## config.mk

```make
export PLATFORM = ihp-sg13g2
export DESIGN_NAME = cache_control_nway_flat
export DESIGN_NICKNAME = d
export VERILOG_FILES = /design/src/rtl/cache_control_nway_if.sv /design/src/rtl/cache_control_nway.sv /design/src/flat_wrapper.sv
export SDC_FILE = /design/constraint.sdc
export NUM_CORES = 1
export LEC_CHECK = 0
export ABC_CLOCK_PERIOD_IN_PS = 1250
export BUFFER_PORTS_ARGS = -buffer_cell sg13g2_buf_2
export CAP_MARGIN = 10
export CELL_PAD_IN_SITES_DETAIL_PLACEMENT = 1
export CELL_PAD_IN_SITES_GLOBAL_PLACEMENT = 1
export CORE_MARGIN = 35
export CORE_UTILIZATION = 41
export CTS_BUF_LIST = sg13g2_buf_8
export DETAILED_ROUTE_END_ITERATION = 12
export GPL_TIMING_DRIVEN = 0
export HOLD_SLACK_MARGIN = 0.06
export PLACE_DENSITY = 0.86
export SLEW_MARGIN = 15
export SYNTH_ARGS = -nofsm -noshare
export SYNTH_HDL_FRONTEND = slang
export SYNTH_SLANG_ARGS = --single-unit
```

## constraint.sdc

```tcl
create_clock -name clk -period 1.25 [get_ports clk]
set_input_delay 0.0625 -clock clk [delete_from_list [all_inputs] [get_ports clk]]
set_output_delay 0.0625 -clock clk [all_outputs]
set_load 0.02 [all_outputs]
```

## src/rtl/cache_control_nway_if.sv

```systemverilog
// Signal bundle between the N-way cache controller and its CPU, cache-datapath and memory neighbours.
interface cache_control_nway_if #(
  parameter int WAYS = 2
);
  localparam int WAY_W = $clog2(WAYS);

  logic             cpu_read;
  logic             cpu_write;
  logic             hit;
  logic [WAY_W-1:0] hit_way;
  logic [WAY_W-1:0] victim_way;
  logic [WAYS-1:0]  is_valid;
  logic [WAYS-1:0]  is_dirty;
  logic             ca_resp;

  logic             cpu_mem_valid;
  logic             lru_load;
  logic [WAY_W-1:0] lru_way;
  logic [WAY_W-1:0] wb_way;
  logic [WAYS-1:0]  load_data_lines;
  logic [WAYS-1:0]  load_data_bytes;
  logic [WAYS-1:0]  load_tag;
  logic [WAYS-1:0]  set_valid;
  logic [WAYS-1:0]  write_valid;
  logic [WAYS-1:0]  set_dirty;
  logic [WAYS-1:0]  write_dirty;
  logic             data_in_select;
  logic             mem_read;
  logic             mem_write;
  logic             busy;
  logic             error;

  modport master (
    input  cpu_read, cpu_write, hit, hit_way, victim_way, is_valid, is_dirty, ca_resp,
    output cpu_mem_valid, lru_load, lru_way, wb_way, load_data_lines, load_data_bytes,
           load_tag, set_valid, write_valid, set_dirty, write_dirty, data_in_select,
           mem_read, mem_write, busy, error
  );

  modport slave (
    output cpu_read, cpu_write, hit, hit_way, victim_way, is_valid, is_dirty, ca_resp,
    input  cpu_mem_valid, lru_load, lru_way, wb_way, load_data_lines, load_data_bytes,
           load_tag, set_valid, write_valid, set_dirty, write_dirty, data_in_select,
           mem_read, mem_write, busy, error
  );
endinterface

```

## src/rtl/cache_control_nway.sv

```systemverilog
// Write-back/write-allocate N-way cache controller: hit completes 1 cycle after request; misses wait on
// the four-phase ca_resp handshake, CPU requests are held off (busy) until completion, watchdog gives a sticky error.
module cache_control_nway #(
  parameter int WAYS    = 2,
  parameter int TIMEOUT = 255
) (
  input logic                  clk,
  input logic                  rst,
  cache_control_nway_if.master bus
);
  localparam int WAY_W = $clog2(WAYS);
  localparam int CNT_W = (TIMEOUT > 1) ? $clog2(TIMEOUT + 1) : 1;
  localparam logic [CNT_W-1:0] CNT_LAST = (TIMEOUT > 0) ? CNT_W'(TIMEOUT - 1) : '0;

  typedef enum logic [2:0] {
    IDLE, CHECK, WB_REQ, WB_DONE, FILL_REQ, FILL_DONE, ERROR
  } state_t;

  state_t           state;
  state_t           state_nx;
  logic             op;
  logic [WAY_W-1:0] victim;
  logic             retry;
  logic [CNT_W-1:0] cnt;

  logic             valid_hit;
  logic             victim_dirty;
  logic             waiting;
  logic             timeout;
  logic [WAYS-1:0]  hit_oh;
  logic [WAYS-1:0]  vic_oh;

  assign valid_hit    = bus.hit && bus.is_valid[bus.hit_way];
  assign victim_dirty = bus.is_valid[bus.victim_way] && bus.is_dirty[bus.victim_way];
  assign waiting      = state inside {WB_REQ, WB_DONE, FILL_REQ, FILL_DONE};
  assign timeout      = (TIMEOUT != 0) && waiting && (cnt == CNT_LAST);
  assign hit_oh       = WAYS'(1) << bus.hit_way;
  assign vic_oh       = WAYS'(1) << victim;

  always_ff @(posedge clk or negedge rst) begin
    if (!rst) begin
      state  <= IDLE;
      op     <= 1'b0;
      victim <= '0;
      retry  <= 1'b0;
      cnt    <= '0;
    end else begin
      state <= state_nx;
      if (state_nx != state || !waiting || TIMEOUT == 0)
        cnt <= '0;
      else
        cnt <= cnt + 1'b1;
      if (state == IDLE && (bus.cpu_read || bus.cpu_write)) begin
        op    <= bus.cpu_write;
        retry <= 1'b0;
      end
      if (state == CHECK && !valid_hit && !retry)
        victim <= bus.victim_way;
      if (state == FILL_DONE && !bus.ca_resp)
        retry <= 1'b1;
    end
  end

  // A handshake edge in the same cycle as the timeout wins, so requests never drop while ca_resp is high.
  always_comb begin
    state_nx = state;
    case (state)
      IDLE:      if (bus.cpu_read || bus.cpu_write) state_nx = CHECK;
      CHECK: begin
        if (valid_hit)         state_nx = IDLE;
        else if (retry)        state_nx = ERROR;
        else if (victim_dirty) state_nx = WB_REQ;
        else                   state_nx = FILL_REQ;
      end
      WB_REQ:    if (bus.ca_resp)  state_nx = WB_DONE;   else if (timeout) state_nx = ERROR;
      WB_DONE:   if (!bus.ca_resp) state_nx = FILL_REQ;  else if (timeout) state_nx = ERROR;
      FILL_REQ:  if (bus.ca_resp)  state_nx = FILL_DONE; else if (timeout) state_nx = ERROR;
      FILL_DONE: if (!bus.ca_resp) state_nx = CHECK;     else if (timeout) state_nx = ERROR;
      ERROR:     if (!bus.cpu_read && !bus.cpu_write) state_nx = IDLE;
      default:   state_nx = IDLE;
    endcase
  end

  always_comb begin
    bus.cpu_mem_valid   = 1'b0;
    bus.lru_load        = 1'b0;
    bus.lru_way         = '0;
    bus.wb_way          = victim;
    bus.load_data_lines = '0;
    bus.load_data_bytes = '0;
    bus.load_tag        = '0;
    bus.set_valid       = '0;
    bus.write_valid     = '0;
    bus.set_dirty       = '0;
    bus.write_dirty     = '0;
    bus.data_in_select  = 1'b0;
    bus.mem_read        = 1'b0;
    bus.mem_write       = 1'b0;
    bus.busy            = (state != IDLE);
    bus.error           = (state == ERROR);
    case (state)
      CHECK: begin
        if (valid_hit) begin
          bus.cpu_mem_valid = 1'b1;
          bus.lru_load      = 1'b1;
          bus.lru_way       = bus.hit_way;
          if (op) begin
            bus.load_data_bytes = hit_oh;
            bus.set_dirty       = hit_oh;
            bus.write_dirty     = hit_oh;
          end
        end
      end
      WB_REQ:   bus.mem_write = 1'b1;
      FILL_REQ: bus.mem_read  = 1'b1;
      FILL_DONE: begin
        // Fill lands on the falling edge of ca_resp; the line arrives clean.
        if (!bus.ca_resp) begin
          bus.load_data_lines = vic_oh;
          bus.load_tag        = vic_oh;
          bus.data_in_select  = 1'b1;
          bus.set_valid       = vic_oh;
          bus.write_valid     = vic_oh;
          bus.write_dirty     = vic_oh;
        end
      end
      default: ;
    endcase
  end
endmodule

```

## src/flat_wrapper.sv

```systemverilog
// flat-port wrapper written by rule: the top's interface ports become plain ports
module cache_control_nway_flat 
#(
  parameter int WAYS    = 2,
  parameter int TIMEOUT = 255
)
  (clk, rst, bus_cpu_read, bus_cpu_write, bus_hit, bus_hit_way, bus_victim_way, bus_is_valid, bus_is_dirty, bus_ca_resp, bus_cpu_mem_valid, bus_lru_load, bus_lru_way, bus_wb_way, bus_load_data_lines, bus_load_data_bytes, bus_load_tag, bus_set_valid, bus_write_valid, bus_set_dirty, bus_write_dirty, bus_data_in_select, bus_mem_read, bus_mem_write, bus_busy, bus_error);
  cache_control_nway_if #(.WAYS(WAYS)) bus_i ();
  input logic clk;
  input logic rst;
  input wire logic [$bits(bus_i.cpu_read)-1:0] bus_cpu_read;
  input wire logic [$bits(bus_i.cpu_write)-1:0] bus_cpu_write;
  input wire logic [$bits(bus_i.hit)-1:0] bus_hit;
  input wire logic [$bits(bus_i.hit_way)-1:0] bus_hit_way;
  input wire logic [$bits(bus_i.victim_way)-1:0] bus_victim_way;
  input wire logic [$bits(bus_i.is_valid)-1:0] bus_is_valid;
  input wire logic [$bits(bus_i.is_dirty)-1:0] bus_is_dirty;
  input wire logic [$bits(bus_i.ca_resp)-1:0] bus_ca_resp;
  output wire logic [$bits(bus_i.cpu_mem_valid)-1:0] bus_cpu_mem_valid;
  output wire logic [$bits(bus_i.lru_load)-1:0] bus_lru_load;
  output wire logic [$bits(bus_i.lru_way)-1:0] bus_lru_way;
  output wire logic [$bits(bus_i.wb_way)-1:0] bus_wb_way;
  output wire logic [$bits(bus_i.load_data_lines)-1:0] bus_load_data_lines;
  output wire logic [$bits(bus_i.load_data_bytes)-1:0] bus_load_data_bytes;
  output wire logic [$bits(bus_i.load_tag)-1:0] bus_load_tag;
  output wire logic [$bits(bus_i.set_valid)-1:0] bus_set_valid;
  output wire logic [$bits(bus_i.write_valid)-1:0] bus_write_valid;
  output wire logic [$bits(bus_i.set_dirty)-1:0] bus_set_dirty;
  output wire logic [$bits(bus_i.write_dirty)-1:0] bus_write_dirty;
  output wire logic [$bits(bus_i.data_in_select)-1:0] bus_data_in_select;
  output wire logic [$bits(bus_i.mem_read)-1:0] bus_mem_read;
  output wire logic [$bits(bus_i.mem_write)-1:0] bus_mem_write;
  output wire logic [$bits(bus_i.busy)-1:0] bus_busy;
  output wire logic [$bits(bus_i.error)-1:0] bus_error;
  assign bus_i.cpu_read = bus_cpu_read;
  assign bus_i.cpu_write = bus_cpu_write;
  assign bus_i.hit = bus_hit;
  assign bus_i.hit_way = bus_hit_way;
  assign bus_i.victim_way = bus_victim_way;
  assign bus_i.is_valid = bus_is_valid;
  assign bus_i.is_dirty = bus_is_dirty;
  assign bus_i.ca_resp = bus_ca_resp;
  assign bus_cpu_mem_valid = bus_i.cpu_mem_valid;
  assign bus_lru_load = bus_i.lru_load;
  assign bus_lru_way = bus_i.lru_way;
  assign bus_wb_way = bus_i.wb_way;
  assign bus_load_data_lines = bus_i.load_data_lines;
  assign bus_load_data_bytes = bus_i.load_data_bytes;
  assign bus_load_tag = bus_i.load_tag;
  assign bus_set_valid = bus_i.set_valid;
  assign bus_write_valid = bus_i.write_valid;
  assign bus_set_dirty = bus_i.set_dirty;
  assign bus_write_dirty = bus_i.write_dirty;
  assign bus_data_in_select = bus_i.data_in_select;
  assign bus_mem_read = bus_i.mem_read;
  assign bus_mem_write = bus_i.mem_write;
  assign bus_busy = bus_i.busy;
  assign bus_error = bus_i.error;
  cache_control_nway #(.WAYS(WAYS), .TIMEOUT(TIMEOUT)) u_core (.clk(clk), .rst(rst), .bus(bus_i));
endmodule
```

=== Word-level counts from Yosys, hierarchy flattened ===
Index checks and enable logic that the tools add are counted.

* Add/sub/neg operators: 1
* Eq/ne operators: 8
* Shift-type cells: 2
* Order comparisons: 2
* Multiplexer cells: 34
* Reduce and logical (&&, ||, !) cells: 20

{| class="wikitable"
|+ Operator list
! cell !! count
|-
| 3-bit 2-to-1 mux || 10
|-
| 3-bit one-hot mux with 7 select lines || 1
|-
| 1-bit 2-to-1 mux || 16
|-
| 2-bit 2-to-1 mux || 5
|-
| 3-bit == test (second input constant) || 3
|-
| 8-bit by 1-bit adder with 8-bit output (second input constant) || 1
|-
| 8-bit == test (second input constant) || 1
|-
| 1-bit logical AND || 8
|-
| 8-bit 2-to-1 mux || 1
|-
| 3-bit by 2-bit == test with 1-bit output (second input constant) || 2
|-
| 1-bit zero test || 6
|-
| 1-bit by 2-bit less-than comparator with 1-bit output (second input constant) || 2
|-
| 2-bit one-hot mux with 2 select lines || 1
|-
| 4-bit nonzero test || 1
|-
| 1-bit by 1-bit << shifter with 2-bit output (first input constant) || 2
|-
| 3-bit by 1-bit == test with 1-bit output (second input constant) || 1
|-
| 3-bit zero test || 1
|-
| 3-bit != test || 1
|-
| 3-bit nonzero test || 1
|-
| 1-bit logical OR || 2
|-
| 2-bit nonzero test || 1
|}

* Output and inout bits: 23
* Logic and storage cells: 72
* Register bits after elaboration: 14

=== Longest topological paths before layout ===
Gate-level depths: netlist (run 1).

* Depth in word-level cells: 10
* Gate-level depth with buffers: 7
* Gate-level depth less buffers: 5

=== Worst setup path before layout (run 1) ===
Ideal clock, no wire load.

* Path kind: register to register
* Start point: register u_core.cnt[2]
* End point: register u_core.cnt[1]
* Stages on the path, launching flop included: 8
* Period minus slack after synthesis: 1.076 ns
* Library setup time: 0.122 ns
* Path slack: 0.174 ns
* Data arrival time: 0.954 ns
* Buffers on the path: 2
* Data required time: 1.128 ns
* Path through: dfrbpq_1 -> nand4_1 -> or4_1 -> buf_4 -> o21ai_1 -> a21o_2 -> buf_8 -> mux2_1

* Word-level cells in the longest chain between the ends: 8
* Elaborated cells on any way between the ends: 11

{| class="wikitable"
|+ RTL lines
! what !! RTL line !! RTL
|-
| from (decl) || cache_control_nway.sv:24 || <nowiki>logic [CNT_W-1:0] cnt;</nowiki>
|-
| from (signal assigned) || cache_control_nway.sv:52 || <nowiki>cnt <= cnt + 1'b1;</nowiki>
|-
| 8-bit == test * || cache_control_nway.sv:36 || <nowiki>assign timeout = (TIMEOUT != 0) && waiting && (cnt == CNT_LAST);</nowiki>
|-
| 1-bit logical AND * || cache_control_nway.sv:36 ||
|-
| 3-bit 2-to-1 mux * || n/a ||
|-
| 3-bit 2-to-1 mux (on tied branches) || n/a ||
|-
| 3-bit one-hot mux with 7 select lines * || cache_control_nway.sv:67 || <nowiki>case (state)</nowiki>
|-
| via u_core.state_nx[2] || cache_control_nway.sv:20 || <nowiki>state_t state_nx;</nowiki>
|-
| 3-bit != test * || cache_control_nway.sv:49 || <nowiki>if (state_nx != state || !waiting || TIMEOUT == 0)</nowiki>
|-
| 1-bit logical OR * || cache_control_nway.sv:49 ||
|-
| 8-bit 2-to-1 mux * || cache_control_nway.sv:49 ||
|}

Mark *: on every way through the listed nets, which the timed path passes. The rest lies on a longest branch.
A chain may end at the register's enable or synchronous reset.

=== Worst setup path after layout (run 1) ===
* Start point: register u_core.state[1]
* End point: output bus_write_dirty[0]

* Word-level cells in the longest chain between the ends: 2
* Elaborated cells on any way between the ends: 3

{| class="wikitable"
|+ RTL lines
! what !! RTL line !! RTL
|-
| from (decl) || cache_control_nway.sv:19 || <nowiki>state_t state;</nowiki>
|-
| from (signal assigned) || cache_control_nway.sv:48 || <nowiki>state <= state_nx;</nowiki>
|-
| 3-bit == test / 3-bit by 1-bit == test with 1-bit output (equally long branches) || cache_control_nway.sv:101 || <nowiki>case (state)</nowiki>
|-
| 2-bit one-hot mux with 2 select lines * || cache_control_nway.sv:101 ||
|-
| to (decl) || flat_wrapper.sv:29 || <nowiki>output wire logic [$bits(bus_i.write_dirty)-1:0] bus_write_dirty;</nowiki>
|}

Every way passes the cells marked *; elsewhere a longest branch is shown, timed or not.

==> results of run 1 <==
[worst max-delay path by stage]
stage,slack (ns),to,cells past startpoint
finish,0.05,bus_write_dirty[0],7
global route,-0.03,bus_write_dirty[0],7
CTS,0.005,u_core.cnt[7],7
global placement,0.10,u_core.cnt[7],7
floorplan,0.17,u_core.cnt[1],7
detailed placement,-0.18,u_core.cnt[6],8
[placed cells by master, fill, tap and decap left out, types with 3 or more instances in the layout]
master    instances
nand2b_1          6
o21ai_1           6
a22oi_1           3
mux2_1           10
xnor2_1           5
dfrbpq_2          3
buf_2            38
buf_8             5
nor2_2            5
nor2_1           21
dfrbpq_1         11
nor3_1            4
inv_1             6
nand2_1           5
buf_1            20
and2_1            4
nor2b_1           3
[metrics by stage]
| stage | cells | area, um2 | hold slack (ns) |
|---|---|---|---|
| after floorplan | 133 | 1890 | 0.160 |
| after global placement | 167 | 2200 | 0.280 |
| after detailed placement | 172 | 2230 | 0.284 |
| after CTS | 178 | 2370 | 0.144 |
| after global routing | 185 | 2460 | 0.152 |
| final | 185 | 2460 | 0.151 |
[where the power goes]
group | switching, W | internal (W) | total [W]
Sequential | 0.0000866 | 0.000763 | 0.000850
Combinational | 0.000525 | 0.000566 | 0.00109
Clock | 0.000104 | 0.000177 | 0.000281
Total | 0.000716 | 0.00151 | 0.00222
[flip-flops by register name, summed over array words and instances (netlist names)]
register	count
u_core.bus.wb_way	1
u_core.cnt	8
u_core.op	1
u_core.retry	1
u_core.state	3
[cell type report]
class / count / area [um2]
plain buffers: 11 / 81.6
repair buffers: 51 / 515
multi-input cells: 99 / 1070
flip-flops and latches: 14 / 691
clock buffers: 3 / 70.8
fillers: 328 / 1890
inverters: 7 / 39.9
[cell families (layout without fill, tap and decap cells)]
logic type / after synthesis / count (layout) / synth area share (%)
DFF: 14 / 14 / 36.3
and+or+nand+nor: 67 / 67 / 31.7
buffers and inverters: 20 / 72 / 8.36
muxes: 10 / 10 / 9.61
xor gates and xnor gates: 7 / 7 / 5.38
AOI/OAI and AO/OA: 15 / 15 / 8.64
[timing repair]
action,CTS,global route
endpoints found under the setup margin,18,20
hold buffers,0,0
pin swaps,2,5
gates resized for setup,9,7
setup buffers,4,8
[critical path, delay by kind of cell, from the launching register on]
family / cells / cell delay [ns]
AND/OR/NAND/NOR: 3 / 0.38
AO/OA/AOI/OAI: 1 / 0.13
flip-flops: 1 / 0.17
buffers and inverters: 3 / 0.32
[metal layers]
layer | global-route usage, % | vias up | part of all wire [%]
Metal1 | - | 548 | -
Metal2 | 8.84 | 504 | 54
Metal4 | 0 | 0 | 1.3
Metal3 | 5.77 | 13 | 45
Metal5 | 0 | - | 0
==> metrics, run 1 <==
status=completed; Design Power=roughly 0.0022 W; max-cap check violation count=0; total length of routed wires=5.42 mm; fin nets=199; synthesized area per cell=roughly 14 um2; DP Worst Slack=-0.182 ns; Tapcell Cnt=0; CP Launch Type=register; post-synth cell types=35; Worst Reg2Reg Path Length in Cells=5; slowest stage cell, crit path=and3_2; initial core utilization=approximately 43%; Syn Inst Count=roughly 130; vias per cell=around 5.8; f_max=between 800 and 900 MHz; minimum clock period=between 1 and 1.5 ns; r2r endpoint=u_core.cnt[7]; share of cells above drive strength 1=a little over a third; core area=0.00435 mm2; worst reg-to-reg setup slack=~0.070 ns; Total GRT Usage=approximately 3.6%; Avg WL per Cell=29.3 um; Post-DP HPWL=between 4 and 5 mm; DRC=0; Slew @ Worst Pin=roughly 0.25 ns; Clk Latency, worst-skew pair=approximately 0.13 ns; total CTS buffers=3; max-fanout violation count=0; CP max FO=8; Mapped Nets=roughly 150; Top Ports=35; crit share post-route=between 90% and 100%; Worst VDD drop=~4.7 mV; vias in the first global route=between 1000 and 1500; Most used DFF post-synth=dfrbpq_1; Site Rows=17; CP Capture Type=primary output; reg2reg start=u_core.cnt[0]; register bit total from synthesis=14; Lkg Pwr=111 nW; Hold Path Origin=bus_cpu_write; CP Data Required Time=1.19 ns; full die area=between 0.015 and 0.02 mm2; CP startpoint=u_core.state[1]; level count of the clock H-tree=1; height of the die=between 100 and 150 um; CTS max path bufs=2; Post-synth top cells=nor2_1 (25), dfrbpq_1 (14), buf_1 (10), mux2_1 (10); Clock Skew=~0.00085 ns; root buf cell=buf_8; Final Setup Violations=0; clock-pin slew on the worst setup and hold paths=0.03 ns; Most common cell on crit path=buf_2; top-area cell type share of the netlist area=a little over a third; CTS tree=done; Antenna Violating Nets Remaining=0; Fin Setup TNS=0 ns; gp weighted congestion=approximately 0.56; setup ws final=0.0536 ns; Min-Delay Endpoint=u_core.op; Initial DRC Count=62; WL Metal4=approximately 68 um; Final Hold Vio Count=0; synthesized cell area=0.00189 mm2; relative slew slack=between 80% and 90%; Die W=~140 um; sequential-to-total area share from yosys stat=between 30% and 40%; Metal3 WL post-DR=between 2 and 2.5 mm; min-delay worst type=input port to register; Pre-antenna DRT Iters=4; top post-synthesis cells by area=dfrbpq_1 (36%), mux2_1 (9.6%), nor2_1 (9.6%); CTS Sinks=14; Yosys top cell by area=dfrbpq_1; WL Metal2=just under 3 mm; gr ovfl total=0; Ant. Diodes=0; Max Slew Vio Count=0; Hold Path Depth=3; initial antenna violation count=0; post-layout util=~57%; largest net degree at the start of global routing=9; port bufs=34; YS warnings=1; crit-path cells=buf_2, buf_2, nor2_2, and3_2, nand2_1, o21ai_1, buf_2; crit path DAT=1.13 ns; via count=1065; Area Growth Syn to Fin=30.5%; Cell Pwr Density=902 mW/mm2; most numerous cell in the Yosys netlist=nor2_1; Crit Path Category=register to primary output; global-route wire length before repair=7.63 mm; worst stage delay on the critical path=0.19 ns
Note: power is estimated with default switching activity, not from simulation.
==> inputs of run 2 (changes only) <==
--- a/config.mk
+++ b/config.mk
@@ -5,18 +5,19 @@
 export SDC_FILE = /design/constraint.sdc
 export NUM_CORES = 1
 export LEC_CHECK = 0
-export ABC_CLOCK_PERIOD_IN_PS = 1250
+export ABC_AREA = 1
+export ABC_CLOCK_PERIOD_IN_PS = 1500
 export BUFFER_PORTS_ARGS = -buffer_cell sg13g2_buf_2
 export CAP_MARGIN = 10
 export CELL_PAD_IN_SITES_DETAIL_PLACEMENT = 1
 export CELL_PAD_IN_SITES_GLOBAL_PLACEMENT = 1
 export CORE_MARGIN = 35
-export CORE_UTILIZATION = 41
+export CORE_UTILIZATION = 42
 export CTS_BUF_LIST = sg13g2_buf_8
 export DETAILED_ROUTE_END_ITERATION = 12
 export GPL_TIMING_DRIVEN = 0
 export HOLD_SLACK_MARGIN = 0.06
-export PLACE_DENSITY = 0.86
+export PLACE_DENSITY = 0.91
 export SLEW_MARGIN = 15
 export SYNTH_ARGS = -nofsm -noshare
 export SYNTH_HDL_FRONTEND = slang
==> constraint.sdc (replaced) <==
create_clock -name clk -period 1.5 [get_ports clk]
set_input_delay 0.075 -clock clk [delete_from_list [all_inputs] [get_ports clk]]
set_output_delay 0.075 -clock clk [all_outputs]
set_load 0.02 [all_outputs]
==> metrics, run 2 <==
total length of routed wires=4.67 mm (-14%); RSZ-0062 raised after global routing=false; port bufs=34 (unchanged); vias per cell=5.26 (-8.6%); CP Launch Type=register; Hold Path Depth=3 (unchanged); Logic pwr share=39.0% (-10 points); Die W=135 um (-2.3%); relative slew slack=90.0% (+0.16 points); share of cells above drive strength 1=29.6% (-5.5 points); Resized cells post-CTS=0 (-9); YS warnings=1 (unchanged); Design Power=0.00150 W (-32%); Seq pwr share=45.6% (+7.4 points); max-fanout violation count=0 (unchanged); Crit Path Category=register to primary output; sequential-to-total area share from yosys stat=39.0% (+2.7 points); Largest regs=u_core.cnt x8, u_core.state x3; post-synth cell types=23 (-34%); Fin Setup TNS=0 ns (unchanged); switching pwr=0.000515 W (-28%); Max Slew Vio Count=0 (unchanged); max reg flops=8 (unchanged); WL Metal4=0 um (-100%); synthesized area per cell=12.7 um2 (-11%); WL Metal2=2.69 mm (-8.5%); Pre-antenna DRT Iters=4 (unchanged); CTS Sinks=14 (unchanged); DP Worst Slack=0.166 ns (+0.348 ns); initial antenna violation count=0 (unchanged); Most common cell on crit path=nor2_1; CP Capture Type=primary output; f_max=between 700 and 800 MHz; largest net degree at the start of global routing=9 (unchanged); synthesized cell area=0.00176 mm2 (-6.8%); Lkg Pwr=97.2 nW (-12%); CTS max path bufs=2 (unchanged); Antenna Violating Nets Remaining=0 (unchanged); Worst VDD drop=5.69 mV (+20%); vias in the first global route=985 (-9.0%); root buf cell=buf_8; min-delay worst type=input port to register; Post-DP HPWL=4.15 mm (-3.9%); top-area cell type share of the netlist area=39.0% (+2.7 points); Top reg by flops=u_core.cnt; worst reg-to-reg setup slack=0.20 ns (+0.13 ns); Tapcell Cnt=0 (unchanged); crit-path cells=nand3_1, buf_1, nor2_1, nand2_1, nor2_1, or2_1, buf_2; Ant. Diodes=0 (unchanged); Syn Inst Count=139 (+4.5%); via count=942 (-12%); gp weighted congestion=0.555 (-0.64%); minimum clock period=about 1.4 ns; Metal3 WL post-DR=1.99 mm (-18%); Worst Reg2Reg Path Length in Cells=10 (+5); Site Rows=16 (-1); # fillers=307 (-6.4%); Final Hold Vio Count=0 (unchanged); fin cells=179 (-3.2%); full die area=0.0182 mm2 (-4.5%); CP Data Required Time=1.42 ns (+0.23 ns); sequential cell area=686 um2 (-0.79%); Avg WL per Cell=26.1 um (-11%); level count of the clock H-tree=1 (unchanged); Min-Delay Endpoint=u_core.bus.wb_way; Crit path max-delay family=simple AND/OR/NAND/NOR gates; setup ws final=0.142 ns (+0.0884 ns); global-route wire length before repair=6.81 mm (-11%); Clock Power Share=15.4% (+2.7 points); worst stage delay on the critical path=0.30 ns (+0.11 ns); most common cell after layout, fill and taps aside=buf_2; Hold Path Origin=bus_victim_way; post-layout util=55.6% (-1.1 points); Internal Power=0.000986 W (-35%); commonest non-fill, non-tap cells in the layout=buf_2 (34), nand2_1 (25), nor2_1 (17), dfrbpq_1 (14), nor2b_1 (13); slowest stage cell, crit path=dfrbpq_1; crit share post-route=between 90% and 100%; Yosys top cell by area=dfrbpq_1; height of the die=135 um (-2.3%); fin nets=193 (-3.0%); Post-synth top cells=nand2_1 (25), nor2_1 (17), dfrbpq_1 (14); register bit total from synthesis=14 (unchanged); clock-pin slew on the worst setup and hold paths=0.03 ns (about the same); reg2reg start=u_core.state[0]; Top Ports=35 (unchanged); initial core utilization=45.2% (+1.8 points); CP max FO=8 (unchanged); Clock Skew=0.00133 ns (+0.000482 ns); Cell Pwr Density=694 mW/mm2 (-23%); Final Setup Violations=0 (unchanged); crit path DAT=1.28 ns (+0.15 ns); Mapped Nets=151 (+4.1%); Slew @ Worst Pin=0.250 ns (-0.00398 ns); max-cap check violation count=0 (unchanged); Area Growth Syn to Fin=22.8%; area occupied by multi-input gates=896 um2 (-16%); CTS tree=done; top post-synthesis cells by area=dfrbpq_1 (39%), nand2_1 (10%), nor2_1 (7.0%); Total GRT Usage=3.44% (-0.13 points); sw frac=34.3% (+2.1 points); DRC=0 (unchanged); Most used DFF post-synth=dfrbpq_1; status=completed; gr ovfl total=0 (unchanged); r2r endpoint=u_core.cnt[6]; Initial DRC Count=21 (-66%); core area=0.00389 mm2 (-11%); WP buf/inv=2 (-1); most numerous cell in the Yosys netlist=nand2_1; placed cell count=175 (+1.7%); total CTS buffers=3 (unchanged); Clk Latency, worst-skew pair=0.13 ns (about the same)
## run 2: cell count changes in the layout (fill, tap and decap cells not counted), sizes merged, moves of 3 or more
cell,previous run,this run
nor2,26,19
nand2,6,31
mux2,10,0
nand3,2,7
nor2b,5,14
a22oi,3,0
and2,5,0
inv,7,16
buf,65,49
xnor2,5,2
nand2b,8,5
## run 2: repair_timing
action                     4_1_cts  5_1_grt
hold buffers                     0        0
setup buffers                    0        1
setup endpoints to repair        0        2
## run 2: area by class of cell
class / instances / share of cell area [%]
buffer: 9 / 3.02
sequential: 14 / 31.7
clock buffer: 3 / 3.27
inverter: 16 / 5.21
timing repair buffer: 37 / 15.3
multi-input combinational: 100 / 41.5
## run 2: how the worst max path moves through the flow
stage	start	endpoint	slack, ns	depth (start not counted)
4_1_cts	u_core.state[0]	u_core.cnt[6]	0.15	10
2_1_floorplan	u_core.state[1]	u_core.cnt[0]	0.28	12
6_report	u_core.state[0]	bus_write_dirty[1]	0.14	7
3_5_place_dp	u_core.state[0]	u_core.cnt[6]	0.17	10
3_3_place_gp	u_core.state[0]	u_core.cnt[5]	0.20	10
5_1_grt	u_core.state[0]	bus_write_dirty[1]	0.01	7
## run 2: power groups by stage
stage	combinational [W]	sequential, W	clock, W
after floorplan	0.000385	0.000680	0
after global placement	0.000553	0.000682	0
after detailed placement	0.000586	0.000687	0
after CTS	0.000588	0.000682	0.000238
after global routing	0.000647	0.000688	0.000251
final	0.000585	0.000684	0.000232
## run 2: logic make-up (layout without fill, tap and decap cells)
family	after synthesis	count (layout)	share of synthesized area, %
compound gates	14	14	8.04
xor+xnor	5	5	4.12
buf+inv	25	65	10.1
flops	14	14	39.0
simple gates	81	81	38.8
## run 2: through the flow
| step | area, um2 | hold WS (ns) |
|---|---|---|
| after global routing | 2160 | 0.170 |
| after CTS | 2150 | 0.157 |
| after floorplan | 1760 | 0.172 |
| after detailed placement | 2080 | 0.293 |
| after global placement | 2070 | 0.272 |
| final | 2160 | 0.162 |
## run 2: metal layers
layer	global-route usage [%]	vias to the layer above	part of all wire (%)
Metal5	0	-	0
Metal4	0	0	0
Metal3	5.43	0	42
Metal2	8.69	427	57
Metal1	-	515	-
## run 2: tightest hold or removal path: cells and delay by family
family	cells	cell delay, ns
buf+inv	2	0.12
compound gates	1	0.06
==> inputs of run 3 (changes only) <==
--- a/config.mk
+++ b/config.mk
@@ -5,14 +5,13 @@
 export SDC_FILE = /design/constraint.sdc
 export NUM_CORES = 1
 export LEC_CHECK = 0
-export ABC_AREA = 1
 export ABC_CLOCK_PERIOD_IN_PS = 1500
 export BUFFER_PORTS_ARGS = -buffer_cell sg13g2_buf_2
 export CAP_MARGIN = 10
 export CELL_PAD_IN_SITES_DETAIL_PLACEMENT = 1
 export CELL_PAD_IN_SITES_GLOBAL_PLACEMENT = 1
 export CORE_MARGIN = 35
-export CORE_UTILIZATION = 42
+export CORE_UTILIZATION = 44
 export CTS_BUF_LIST = sg13g2_buf_8
 export DETAILED_ROUTE_END_ITERATION = 12
 export GPL_TIMING_DRIVEN = 0
==> metrics, run 3 (same netlist as run 1, synthesis figures left out) <==
sw frac=32.6% (-1.7 points); CTS tree=done; full die area=0.0184 mm2 (+1.2%); Area Growth Syn to Fin=22.1%; status=completed; Internal Power=0.00115 W (+17%); CP max FO=8 (unchanged); Top Ports=35 (unchanged); level count of the clock H-tree=1 (unchanged); Pre-antenna DRT Iters=4 (unchanged); placed cell count=172 (-1.7%); CTS max path bufs=2 (unchanged); height of the die=136 um (+0.58%); Cell Pwr Density=743 mW/mm2 (+7.0%); CTS Hold Buffers Added=0 (unchanged); CTS Sinks=14 (unchanged); total length of routed wires=5.04 mm (+7.9%); Ant. Diodes=0 (unchanged); setup ws final=0.140 ns (-0.00190 ns); Slew @ Worst Pin=0.258 ns (+0.00758 ns); Clock Power Share=14.0% (-1.4 points); max reg flops=8 (unchanged); CP startpoint=u_core.state[1]; Final Hold Vio Count=0 (unchanged); Post-DP HPWL=4.23 mm (+2.1%); Crit Path Category=register to register; Hold Path Origin=bus_cpu_write; initial core utilization=47.8% (+2.6 points); Worst VDD drop=6.42 mV (+13%); initial antenna violation count=0 (unchanged); GR Layer Usage Metal4=0% (unchanged); Total GRT Usage=3.69% (+0.24 points); CP Capture Type=register; minimum clock period=1.36 ns (+0.00190 ns); Site Rows=16 (unchanged); Fin Setup TNS=0 ns (unchanged); min-delay worst type=input port to register; clock-pin slew on the worst setup and hold paths=0.03 ns (about the same); vias per cell=5.66 (+7.6%); max-fanout violation count=0 (unchanged); Metal3 Usage GRT=6.10% (+0.67 points); Max Slew Vio Count=0 (unchanged); RSZ-0062 raised after global routing=false; switching pwr=0.000559 W (+8.5%); Initial DRC Count=48 (+130%); port bufs=34 (unchanged); Avg WL per Cell=28.8 um (+10%); Clk Latency, worst-skew pair=0.13 ns (about the same); most common cell after layout, fill and taps aside=buf_2; CP Launch Type=register; total CTS buffers=3 (unchanged); vias in the first global route=1089 (+11%); largest net degree at the start of global routing=9 (unchanged); max-cap check violation count=0 (unchanged); fin cells=175 (-2.2%); root buf cell=buf_8; core area=0.00395 mm2 (+1.5%); crit path DAT=1.37 ns (+0.09 ns); Seq pwr share=40.8% (-4.8 points); Metal2 Usage GRT=8.94% (+0.25 points); gp weighted congestion=0.571 (+2.8%); gr ovfl total=0 (unchanged); Die W=136 um (+0.58%); commonest non-fill, non-tap cells in the layout=buf_2 (36), nor2_1 (25), buf_1 (14), dfrbpq_1 (14), mux2_1 (10); global-route wire length before repair=7.47 mm (+9.6%); Largest regs=u_core.cnt x8, u_core.state x3; Lkg Pwr=96.1 nW (-1.1%); Top reg by flops=u_core.cnt; share of cells above drive strength 1=29.7% (+0.11 points); Final Setup Violations=0 (unchanged); Logic pwr share=45.2% (+6.2 points); DRC=0 (unchanged); relative slew slack=89.7% (-0.30 points); f_max=735 MHz (-0.14%); CP Data Required Time=1.51 ns (+0.09 ns); crit share post-route=90.7% (+0.13 points); Most Used Layer, Global Route=Metal2; DP Worst Slack=0.0890 ns (-0.0771 ns); Antenna Violating Nets Remaining=0 (unchanged); Tapcell Cnt=0 (unchanged); fin nets=189 (-2.1%); reg2reg start=u_core.state[1]; Clock Skew=0.00281 ns (+0.00148 ns); via count=991 (+5.2%)
## run 3: critical path, cell delays in order, from the launching register on
cell	delay (ns)
dfrbpq_1	0.17
buf_2	0.07
buf_1	0.16
nand2b_2	0.11
or2_1	0.13
o21ai_1	0.09
a21o_2	0.10
buf_8	0.07
buf_2	0.13
mux2_1	0.19
## run 3: repair_timing
action                     4_1_cts  5_1_grt
setup buffers                    0        0
setup endpoints to repair        0        7
resized for setup                0        1
## run 3: per-layer routing
layer	routed length (um)	part of all wire (%)	up-vias
Metal1	-	-	529
Metal4	2	0.040	0
Metal5	0	0	-
Metal3	2430	48	2
Metal2	2610	52	460
## run 3: area by class of cell
| type | instances | area (um2) |
|---|---|---|
| Multi-Input combinational cell | 99 | 1050 |
| Fill cell | 289 | 1640 |
| Sequential cell | 14 | 686 |
| Timing Repair Buffer | 39 | 347 |
| Buffer | 13 | 120 |
| Clock buffer | 3 | 70.8 |
| Inverter | 7 | 38.1 |
## run 3: power by group through the flow
stage	sequential, W	combinational [W]	clock (W)
after floorplan	0.000693	0.000534	0
after global placement	0.000698	0.000727	0
after detailed placement	0.000703	0.000774	0
after CTS	0.000698	0.000782	0.000241
after global routing	0.000707	0.000844	0.000253
final	0.000698	0.000775	0.000240
## run 3: worst paths after layout
| path | to | slack (ns) | cells past startpoint |
|---|---|---|---|
| max | u_core.cnt[0] | 0.14 | 9 |
| min | u_core.op | 0.16 | 3 |
| max reg2reg | u_core.cnt[0] | 0.14 | 9 |
| min reg2reg | u_core.op | 0.31 | 2 |
| max in group asynchronous | u_core.cnt[3] | 0.86 | 3 |
| min in group asynchronous | u_core.state[2] | 0.35 | 2 |
## run 3: through the flow
stage / hold WS (ns) / total power [W] / utilization (%) / area, um2
floorplan: 0.172 / 0.00123 / - / 1890
CTS: 0.155 / 0.00172 / 58.4 / 2300
finish: 0.156 / 0.00171 / 58.4 / 2310
detailed placement: 0.295 / 0.00148 / 56.6 / 2230
global placement: 0.276 / 0.00143 / 55.7 / 2200
global route: 0.165 / 0.00180 / 58.4 / 2310
